`src/rtl/alu_func.sv`:
```
// Registered 13-bit unsigned ALU: eight operations with a one-bit
// exception flag, one result per cycle, one cycle of latency.
module alu_func (
  input  logic        aclk,
  input  logic        areset,
  input  logic [12:0] x,
  input  logic [12:0] y,
  input  logic [2:0]  opcode,
  output logic [12:0] result,
  output logic        status
);

  typedef enum logic [2:0] {
    OP_ADD = 3'd0,
    OP_SUB = 3'd1,
    OP_MUL = 3'd2,
    OP_DIV = 3'd3,
    OP_AND = 3'd4,
    OP_OR  = 3'd5,
    OP_XOR = 3'd6,
    OP_SHL = 3'd7
  } op_e;

  op_e         op;
  logic [13:0] sum;
  logic [13:0] dif;
  logic [25:0] prod;
  logic [27:0] shl;
  logic [12:0] quo;
  logic [12:0] result_d, result_q;
  logic        status_d, status_q;

  assign op = op_e'(opcode);

  // Wide intermediates expose carry, borrow and overflow bits
  always_comb begin
    sum  = {1'b0, x} + {1'b0, y};
    dif  = {1'b0, x} - {1'b0, y};
    prod = {13'b0, x} * {13'b0, y};
    shl  = {15'b0, x} << y[3:0];
    quo  = (y == 13'd0) ? 13'h1FFF : x / y;
  end

  // Select the operation result and its exception flag
  always_comb begin
    result_d = '0;
    status_d = 1'b0;
    unique case (op)
      OP_ADD: begin
        result_d = sum[12:0];
        status_d = sum[13];
      end
      OP_SUB: begin
        result_d = dif[12:0];
        status_d = dif[13];
      end
      OP_MUL: begin
        result_d = prod[12:0];
        status_d = |prod[25:13];
      end
      OP_DIV: begin
        result_d = quo;
        status_d = (y == 13'd0);
      end
      OP_AND: result_d = x & y;
      OP_OR:  result_d = x | y;
      OP_XOR: result_d = x ^ y;
      OP_SHL: begin
        result_d = shl[12:0];
        status_d = |shl[27:13];
      end
    endcase
  end

  // Output register; reset wins over the sampled operation
  always_ff @(posedge aclk) begin
    if (areset) begin
      result_q <= '0;
      status_q <= 1'b0;
    end else begin
      result_q <= result_d;
      status_q <= status_d;
    end
  end

  assign result = result_q;
  assign status = status_q;

endmodule

```
`config.mk`:
```
export PLATFORM = ihp-sg13g2
export DESIGN_NAME = alu_func
export DESIGN_NICKNAME = d
export VERILOG_FILES = /design/src/rtl/alu_func.sv
export SDC_FILE = /design/constraint.sdc
export NUM_CORES = 1
export LEC_CHECK = 0
export BUFFER_PORTS_ARGS = -buffer_cell sg13g2_buf_2
export CAP_MARGIN = 40
export CORE_ASPECT_RATIO = 1.1
export CORE_MARGIN = 17
export CORE_UTILIZATION = 45
export CTS_CLUSTER_DIAMETER = 50
export CTS_CLUSTER_SIZE = 5
export DETAILED_ROUTE_END_ITERATION = 10
export HOLD_SLACK_MARGIN = 0.06
export PLACE_DENSITY = 0.68
export SETUP_SLACK_MARGIN = 0.15
export SLEW_MARGIN = 20
export SYNTH_ARGS = -nofsm -noshare
export SYNTH_HDL_FRONTEND = slang
export SYNTH_SLANG_ARGS = --single-unit
```
`constraint.sdc`:
```
create_clock -name aclk -period 22 [get_ports aclk]
set_clock_uncertainty 0.2 [all_clocks]
set_input_delay 2.2 -clock aclk [delete_from_list [all_inputs] [get_ports aclk]]
set_output_delay 2.2 -clock aclk [all_outputs]
set_load 0.02 [all_outputs]
```
==> impl_metrics.json, run 1 <==
{
  "diodes": 0,
  "ys_warn_count": 1,
  "via_count": 17750,
  "fin_util_pct": 44.37,
  "postSynthAreaPerCell_um2": 10.24,
  "grt_max_degree": 9,
  "stdcell_count": 2543,
  "worstHoldEndpoint": "status",
  "synthFlopType": "dfrbpq_1",
  "root_buffer": "buf_8",
  "crit_path_frequent_cell": "a221oi_1",
  "io_buffers": 44,
  "core_um2": 57120,
  "dpl.cell_count": 2540,
  "status": "finished, final reports clean",
  "synth_seq_cells": 14,
  "n_fill_cell": 3803,
  "synthTopCellsByArea": "xnor2_1 15%, o21ai_1 11%, nand2_1 11%",
  "critPathLaunchType": "input port",
  "grt_use_total_pct": 11.58,
  "grt_pass1_vias": 15940,
  "cp.arrival_ns": 15.24,
  "grt-ovfl-total": 0,
  "finalWorstSetupSlack_ns": 6.540,
  "cp_max_fo": 8,
  "power.total_mw": 0.4877,
  "fin_nets": 2576,
  "antenna_found_initial": 0,
  "cts_buffer_depth": 2,
  "post-route-min-period_ns": 15.46,
  "clkSinkCount": 14,
  "dieArea_um2": 75550,
  "rows": 66,
  "hpwlAfterDp_mm": 57.89,
  "cellPowerDensity_nw_per_um2": 19.24,
  "via_per_inst": 6.981,
  "final_area_um2": 25340,
  "postCtsHoldBufs": 0,
  "drt-pass1-iter-count": 7,
  "htreeDepth": 1,
  "use_metal2_pct": 28.36,
  "place.gp.congestion": 0.5529,
  "p_leak_nw": 2046,
  "yosys.area.top_type": "xnor2_1",
  "dpl_cell_area_um2": 25270,
  "holdCritStartpoint": "areset",
  "crit_path_end_kind": "flip-flop",
  "drv_cap": 0,
  "setup-tns-final_ns": 0,
  "fmax_ghz": 0.06468,
  "syn_to_final_growth_pct": -2.906,
  "drc": 0,
  "syn_area_um2": 26100,
  "hold_slack_ns": 2.027,
  "dr_wl_metal4_mm": 7.362,
  "drive_gt1_share_pct": 3.578,
  "hold_depth": 2,
  "gr-max-usage-layer": "Metal2",
  "syn_inst": 2550,
  "drv_fanout": 0,
  "post-cts-setup-buffers": 0,
  "grt_pass1_wl_mm": 105.9,
  "cts_resized": 0,
  "yosysTopAreaCellShare_pct": 14.85,
  "yosysUniqueCellTypes": 43,
  "grt_use_metal3_pct": 18.53,
  "required_ns": 21.78,
  "hold_viol": 0,
  "slowest_stage": "a221oi_1",
  "dpl_worst_slack_ns": 6.758,
  "ir_drop_uv": 398.8,
  "period_share_pct": 70.27,
  "totalWireLength_mm": 69.12,
  "wl_metal3_mm": 30.47,
  "cpPeakStageDelay_ns": 0.45,
  "worst_slew_pin_slew_ns": 0.6620,
  "drv_slew": 0,
  "ys_top_cells_by_count": "383 x nand2_1, 318 x o21ai_1, 267 x xnor2_1, 221 x nor2_1, 198 x a21oi_1",
  "cts_buffers": 3,
  "start_util_pct": 45.69,
  "cts_tree": "built",
  "die_w_um": 263.6,
  "clk_pin_slew_worst_paths_ns": 0.03,
  "ys_seq_area_share_pct": 2.628,
  "setup_viol": 0,
  "critical_path_class": "input port to flip-flop",
  "rsz0062_at_grt": "no",
  "hold_path.class": "input port to flip-flop",
  "wl_metal2_mm": 31.09,
  "die_h_um": 286.6,
  "slew_headroom_pct": 73.60,
  "synth_most_common_cell": "nand2_1",
  "boundaryPins": 45,
  "drtAntennaViolNets": 0,
  "n_tap_cell": 0,
  "drt_iter0_markers": 1618,
  "grt_util_metal4_pct": 0.4340,
  "wl_per_cell_um": 27.18
}
## critical path: cells and delay by family
family | cells | cell delay, ns
AO/OA/AOI/OAI | 34 | 6.71
AND/OR/NAND/NOR | 26 | 4.42
XOR/XNOR | 1 | 0.23
buffers and inverters | 6 | 1.10
multiplexers | 3 | 0.58
## layout make-up
| type | count | area, um^2 | share of cell area (%) |
|---|---|---|---|
| tie cells | 14 | 101.6 | 0.4009 |
| inverters | 98 | 537.1 | 2.119 |
| flip-flops and latches | 14 | 685.8 | 2.706 |
| multi-input cells | 2165 | 22060 | 87.05 |
| repair buffers | 249 | 1887 | 7.446 |
| clock buffers | 3 | 70.76 | 0.2792 |
## cell families (layout without fill, tap and decap cells)
family / after synthesis / count (layout) / share of synthesized area (%)
and+or+nand+nor: 1042 / 1042 / 33.66
AOI/OAI and AO/OA: 738 / 738 / 28.98
buffers and inverters: 370 / 350 / 12.83
xor gates and xnor gates: 352 / 352 / 19.58
muxes: 33 / 33 / 2.308
DFF: 14 / 14 / 2.628
other: 1 / 14 / 0.02781
## worst max path at each step
stage,start,end,cells after the start
finish,y[10],result[0],70
global route,y[10],result[0],69
floorplan,y[6],result[0],88
detailed placement,y[10],result[0],70
global placement,y[10],result[0],70
CTS,y[10],result[0],70
## power by group
group | internal, mW | switching [mW]
logic | 0.170 | 0.259
registers | 0.0393 | 0.000580
clock network | 0.0101 | 0.00616
## registers in the layout, indices dropped and copies added, names as in the netlist
signal,cells
status,1
result,13
## layout by cell type (no fill, tap or decap), drive strengths merged
cell type,n
a21o,80
a21oi,211
a221oi,74
a22oi,55
and2,55
and3,17
and4,2
buf,252
dfrbpq,14
inv,98
mux2,33
nand2,387
nand2b,57
nand3,53
nand3b,6
nand4,28
nor2,226
nor2b,39
nor3,63
nor4,24
o21ai,318
or2,57
or3,17
or4,11
tiehi,14
xnor2,267
xor2,85
## routing by layer
layer / part of all wire [%] / up-vias
Metal5: 0.29 / -
Metal4: 11 / 33
Metal3: 44 / 1124
Metal2: 45 / 8041
Metal1: - / 8554
Power figures use the tool's default switching activity.
==> inputs of run 2 (changes only) <==
--- a/config.mk
+++ b/config.mk
@@ -5,6 +5,7 @@
 export SDC_FILE = /design/constraint.sdc
 export NUM_CORES = 1
 export LEC_CHECK = 0
+export ABC_AREA = 1
 export BUFFER_PORTS_ARGS = -buffer_cell sg13g2_buf_2
 export CAP_MARGIN = 40
 export CORE_ASPECT_RATIO = 1.1
@@ -14,7 +15,7 @@
 export CTS_CLUSTER_SIZE = 5
 export DETAILED_ROUTE_END_ITERATION = 10
 export HOLD_SLACK_MARGIN = 0.06
-export PLACE_DENSITY = 0.68
+export PLACE_DENSITY = 0.71
 export SETUP_SLACK_MARGIN = 0.15
 export SLEW_MARGIN = 20
 export SYNTH_ARGS = -nofsm -noshare
==> constraint.sdc (replaced) <==
create_clock -name aclk -period 13 [get_ports aclk]
set_clock_uncertainty 0.2 [all_clocks]
set_input_delay 1.3 -clock aclk [delete_from_list [all_inputs] [get_ports aclk]]
set_output_delay 1.3 -clock aclk [all_outputs]
set_load 0.02 [all_outputs]
==> run 2 against run 1 <==
Worst hold slack got worse by 0.87 ns. Critical endpoint unchanged. Critical path type unchanged. Highest routed layer unchanged. Critical path depth increased by 54. Core utilization increased by 2.9 points. Die area decreased by 18%. Largest cell class unchanged. Largest power group unchanged.
==> impl_metrics.json, run 2 <==
{
  "status": "finished, final reports clean",
  "critical_path_class": "input port to flip-flop",
  "synthTopCellsByArea": "nand2_1 15%, xnor2_1 12%, xor2_1 11%",
  "yosysTopAreaCellShare_pct": 15.20,
  "postSynthAreaPerCell_um2": 9.569,
  "cts_buffer_depth": 2,
  "place.gp.congestion": 0.5858,
  "yosys.area.top_type": "nand2_1",
  "grt_max_degree": 9,
  "syn_inst": 2161,
  "cp_max_fo": 8,
  "p_leak_nw": 1525,
  "drt_iter0_markers": 1157,
  "antenna_found_initial": 0,
  "critPathLaunchType": "input port",
  "grt_use_total_pct": 10.54,
  "via_per_inst": 6.071,
  "period_share_pct": 93.76,
  "dieArea_um2": 61700,
  "fin_nets": 2297,
  "clkSinkCount": 14,
  "synth_most_common_cell": "nand2_1",
  "setup_viol": 0,
  "drv_slew": 0,
  "drc": 0,
  "power.total_mw": 0.8901,
  "drtAntennaViolNets": 0,
  "n_fill_cell": 3004,
  "drive_gt1_share_pct": 7.862,
  "ys_seq_area_share_pct": 3.317,
  "critical_path.endpoint": "result[0]",
  "wl_per_cell_um": 22.53,
  "ir_drop_uv": 1742,
  "htreeDepth": 1,
  "synth_seq_cells": 14,
  "fmax_ghz": 0.08204,
  "yosysUniqueCellTypes": 37,
  "drv_cap": 0,
  "final_common_cell": "nand2_1",
  "final_cell_mix": "432 x nand2_1, 251 x nor2_1, 245 x inv_1",
  "dpl_cell_area_um2": 20620,
  "cp.arrival_ns": 12.00,
  "setup-tns-final_ns": 0,
  "rows": 58,
  "diodes": 0,
  "grt-ovfl-total": 0,
  "slew_headroom_pct": 75.11,
  "grt_pass1_wl_mm": 78.67,
  "root_buffer": "buf_8",
  "totalWireLength_mm": 51.01,
  "ys_top_cells_by_count": "433 x nand2_1, 252 x nor2_1, 245 x inv_1, 182 x a21oi_1, 172 x xnor2_1",
  "drv_fanout": 0,
  "multi_input_area_um2": 17280,
  "hpwlAfterDp_mm": 43.46,
  "clk_pin_slew_worst_paths_ns": 0.04,
  "ys_warn_count": 1,
  "fin_util_pct": 47.29,
  "io_buffers": 44,
  "regArea_um2": 685.8,
  "crit_path_frequent_cell": "nand2_2",
  "final_area_um2": 21150,
  "synthFlopType": "dfrbpq_1",
  "die_w_um": 238.4,
  "drt-pass1-iter-count": 5,
  "grt_pass1_vias": 12530,
  "required_ns": 12.81,
  "cellPowerDensity_nw_per_um2": 42.09,
  "hold_path.class": "input port to flip-flop",
  "syn_area_um2": 20680,
  "startpoint": "y[11]",
  "slowest_stage": "o21ai_1",
  "cts_tree": "built",
  "crit_path_end_kind": "flip-flop",
  "boundaryPins": 45,
  "core_um2": 44730,
  "via_count": 13740,
  "largest_register_ffs": 13,
  "worst_slew_pin_slew_ns": 0.6241,
  "start_util_pct": 46.24,
  "hold_slack_ns": 1.156,
  "cts_buffers": 3,
  "die_h_um": 258.8,
  "n_tap_cell": 0,
  "syn_to_final_growth_pct": 2.272,
  "post-route-min-period_ns": 12.19,
  "cpPeakStageDelay_ns": 0.19,
  "hold_viol": 0
}
## run 2: power by group
part           total, mW  switching, mW  internal [mW]
combinational      0.793          0.456          0.337
sequential        0.0667       0.000917         0.0658
clock             0.0300         0.0117         0.0171
total              0.890          0.468          0.420
## run 2: worst min-delay path by stage
stage	startpoint	to	slack, ns	cells after the start
floorplan	areset	result[2]	1.23	2
CTS	areset	result[0]	1.15	2
detailed placement	areset	result[0]	1.30	2
global placement	areset	result[0]	1.30	2
finish	areset	result[0]	1.16	2
global route	areset	result[0]	1.16	2
## run 2: logic make-up (layout without fill, tap and decap cells)
kind of cell / after synthesis / in the layout / share of synthesized area, %
muxes: 4 / 4 / 0.3510
xor gates and xnor gates: 331 / 331 / 23.24
other: 1 / 14 / 0.03510
DFF: 14 / 14 / 3.317
and+or+nand+nor: 1088 / 1088 / 42.94
AOI/OAI and AO/OA: 358 / 358 / 16.96
buffers and inverters: 365 / 455 / 13.16
## run 2: area by class of cell
cell class / instances / share of cell area [%]
Tie cell: 14 / 0.4804
Timing Repair Buffer: 192 / 7.344
Multi-Input combinational cell: 1781 / 81.73
Clock buffer: 3 / 0.3346
Inverter: 260 / 6.872
Sequential cell: 14 / 3.243
## run 2: layer usage
metal	vias to the layer above	wire length (um)	track usage (%)
Metal5	-	198	0
Metal4	27	5021	0.7466
Metal2	6052	24900	27.28
Metal1	6948	-	-
Metal3	717	20900	15.70
## run 2: critical path: cells and delay by family
kind,cells,cell delay (ns)
AO/OA/AOI/OAI,12,1.43
XOR/XNOR,2,0.29
AND/OR/NAND/NOR,95,7.34
buffers and inverters,15,1.60
## run 2: repair_timing
action	4_1_cts	5_1_grt
setup buffers	0	49
gates resized for setup	0	21
hold buffers	0	0
endpoints found under the setup margin	0	2
## run 2: per-stage QoR
| stage | worst slack [ns] | std cells |
|---|---|---|
| after floorplan | 2.742 | 2174 |
| after global placement | 0.8767 | 2212 |
| after detailed placement | 0.1593 | 2212 |
| after CTS | 0.2565 | 2215 |
| after global routing | -0.1067 | 2264 |
| final | 0.8106 | 2264 |
==> inputs of run 3 (changes only) <==
--- a/config.mk
+++ b/config.mk
@@ -14,8 +14,9 @@
 export CTS_CLUSTER_DIAMETER = 50
 export CTS_CLUSTER_SIZE = 5
 export DETAILED_ROUTE_END_ITERATION = 10
+export GPL_TIMING_DRIVEN = 0
 export HOLD_SLACK_MARGIN = 0.06
-export PLACE_DENSITY = 0.71
+export PLACE_DENSITY = 0.69
 export SETUP_SLACK_MARGIN = 0.15
 export SLEW_MARGIN = 20
 export SYNTH_ARGS = -nofsm -noshare
==> constraint.sdc (replaced) <==
create_clock -name aclk -period 15.1 [get_ports aclk]
set_clock_uncertainty 0.2 [all_clocks]
set_input_delay 1.51 -clock aclk [delete_from_list [all_inputs] [get_ports aclk]]
set_output_delay 1.51 -clock aclk [all_outputs]
set_load 0.02 [all_outputs]
==> run 3 against run 2 <==
Die area unchanged. Setup slack improved by 0.61 ns. Sequential power is 14% lower. Critical endpoint unchanged.
==> impl_metrics.json, run 3 (synthesis results as in run 2) <==
{
  "hpwlAfterDp_mm": 48.43,
  "use_metal2_pct": 29.30,
  "root_buffer": "buf_8",
  "grt-ovfl-total": 0,
  "drv_fanout": 0,
  "start_util_pct": 46.24,
  "drv_slew": 0,
  "totalWireLength_mm": 55.30,
  "critical_path_class": "input port to flip-flop",
  "postCtsHoldBufs": 0,
  "cts_buffers": 3,
  "final_area_um2": 21650,
  "antenna_found_initial": 0,
  "die_w_um": 238.4,
  "period_share_pct": 90.61,
  "die_h_um": 258.8,
  "grt_use_metal3_pct": 17.24,
  "grt_pass1_wl_mm": 84.09,
  "status": "finished, final reports clean",
  "cpPeakStageDelay_ns": 0.21,
  "p_leak_nw": 1501,
  "drc": 0,
  "drt-pass1-iter-count": 7,
  "io_buffers": 17,
  "slew_headroom_pct": 83.48,
  "cp_max_fo": 8,
  "fmax_ghz": 0.07308,
  "drive_gt1_share_pct": 8.812,
  "wl_per_cell_um": 24.24,
  "drt_iter0_markers": 1220,
  "hold_depth": 2,
  "cts_buffer_depth": 2,
  "p_sw_share_pct": 51.84,
  "clkSinkCount": 14,
  "rows": 58,
  "setup-tns-final_ns": 0,
  "drv_cap": 0,
  "syn_to_final_growth_pct": 4.703,
  "n_fill_cell": 2973,
  "cellPowerDensity_nw_per_um2": 35.22,
  "n_tap_cell": 0,
  "crit_path_frequent_cell": "nand2_2",
  "hold_viol": 0,
  "slowest_stage": "o21ai_1",
  "worstHoldEndpoint": "result[2]",
  "crit_path_end_kind": "flip-flop",
  "cp.arrival_ns": 13.48,
  "grt_max_degree": 9,
  "clk_pin_slew_worst_paths_ns": 0.03,
  "critical_path.top_delay_family": "simple AND/OR/NAND/NOR gates",
  "p_int_mw": 0.3657,
  "power_switching_mw": 0.3953,
  "setup_viol": 0,
  "grt_pass1_vias": 12720,
  "holdCritStartpoint": "areset",
  "drtAntennaViolNets": 0,
  "critPathBufInv": 34,
  "diodes": 0,
  "core_um2": 44730,
  "post-route-min-period_ns": 13.68,
  "place.gp.congestion": 0.5394,
  "rsz0062_at_grt": "no",
  "largest_register_ffs": 13,
  "grt_util_metal4_pct": 1.435,
  "dpl_cell_area_um2": 21500,
  "hold_path.class": "input port to flip-flop",
  "critPathLaunchType": "input port",
  "final_cell_mix": "432 x nand2_1, 251 x nor2_1, 245 x inv_1",
  "p_clk_share_pct": 3.1,
  "ir_drop_uv": 3390,
  "worst_slew_pin_slew_ns": 0.4142,
  "grt_use_total_pct": 11.62,
  "cts_tree": "built",
  "fin_nets": 2314,
  "seqPwrFrac_pct": 7.5,
  "dieArea_um2": 61700,
  "via_per_inst": 6.066,
  "htreeDepth": 1,
  "final_common_cell": "nand2_1",
  "via_count": 13840,
  "gr-max-usage-layer": "Metal2",
  "required_ns": 14.90,
  "boundaryPins": 45,
  "comb_power_share_pct": 89.4
}
==> run 3: timing repair <==
action | in CTS | in global routing
endpoints found under the setup margin | 0 | 1
setup buffers | 0 | 8
resized for setup | 0 | 8
==> run 3: metal layers <==
layer | share of wire [%] | routed length (um)
Metal4 | 11 | 5817
Metal3 | 41 | 22790
Metal2 | 47 | 26190
Metal5 | 0.89 | 492
==> run 3: worst max path at each step <==
stage	from	endpoint	cells after the start
after floorplan	y[11]	result[0]	126
after global placement	y[9]	result[0]	129
after detailed placement	y[9]	result[0]	135
after CTS	y[9]	result[0]	135
after global routing	y[11]	result[0]	137
final	y[9]	result[0]	134
==> run 3: stage by stage <==
stage	utilization (%)	std cells	hold WS [ns]	setup WS [ns]	power, mW
6_report	48.41	2281	1.351	1.417	0.7625
5_1_grt	48.41	2281	1.360	0.1410	0.8406
4_1_cts	48.23	2273	1.350	1.064	0.7590
3_5_place_dp	48.07	2270	1.483	0.9672	0.7331
3_3_place_gp	46.79	2191	1.481	3.022	0.7084
2_1_floorplan	-	2174	1.443	4.632	0.6183
==> run 3: power groups by stage <==
| stage | clock (mW) | combinational (mW) | sequential, mW |
|---|---|---|---|
| finish | 0.0238 | 0.681 | 0.0574 |
| global route | 0.0243 | 0.759 | 0.0576 |
| detailed placement | 0 | 0.675 | 0.0578 |
| global placement | 0 | 0.651 | 0.0578 |
| CTS | 0.0228 | 0.679 | 0.0574 |
| floorplan | 0 | 0.558 | 0.0608 |
==> run 3: area by class of cell <==
type	count	area, um^2	area share, %
Buffer	105	1272	5.874
Clock buffer	3	70.76	0.3268
Inverter	260	1457	6.729
Multi-Input combinational cell	1781	17270	79.77
Sequential cell	14	685.8	3.168
Tie cell	14	101.6	0.4693
Timing Repair Buffer	104	792.9	3.662
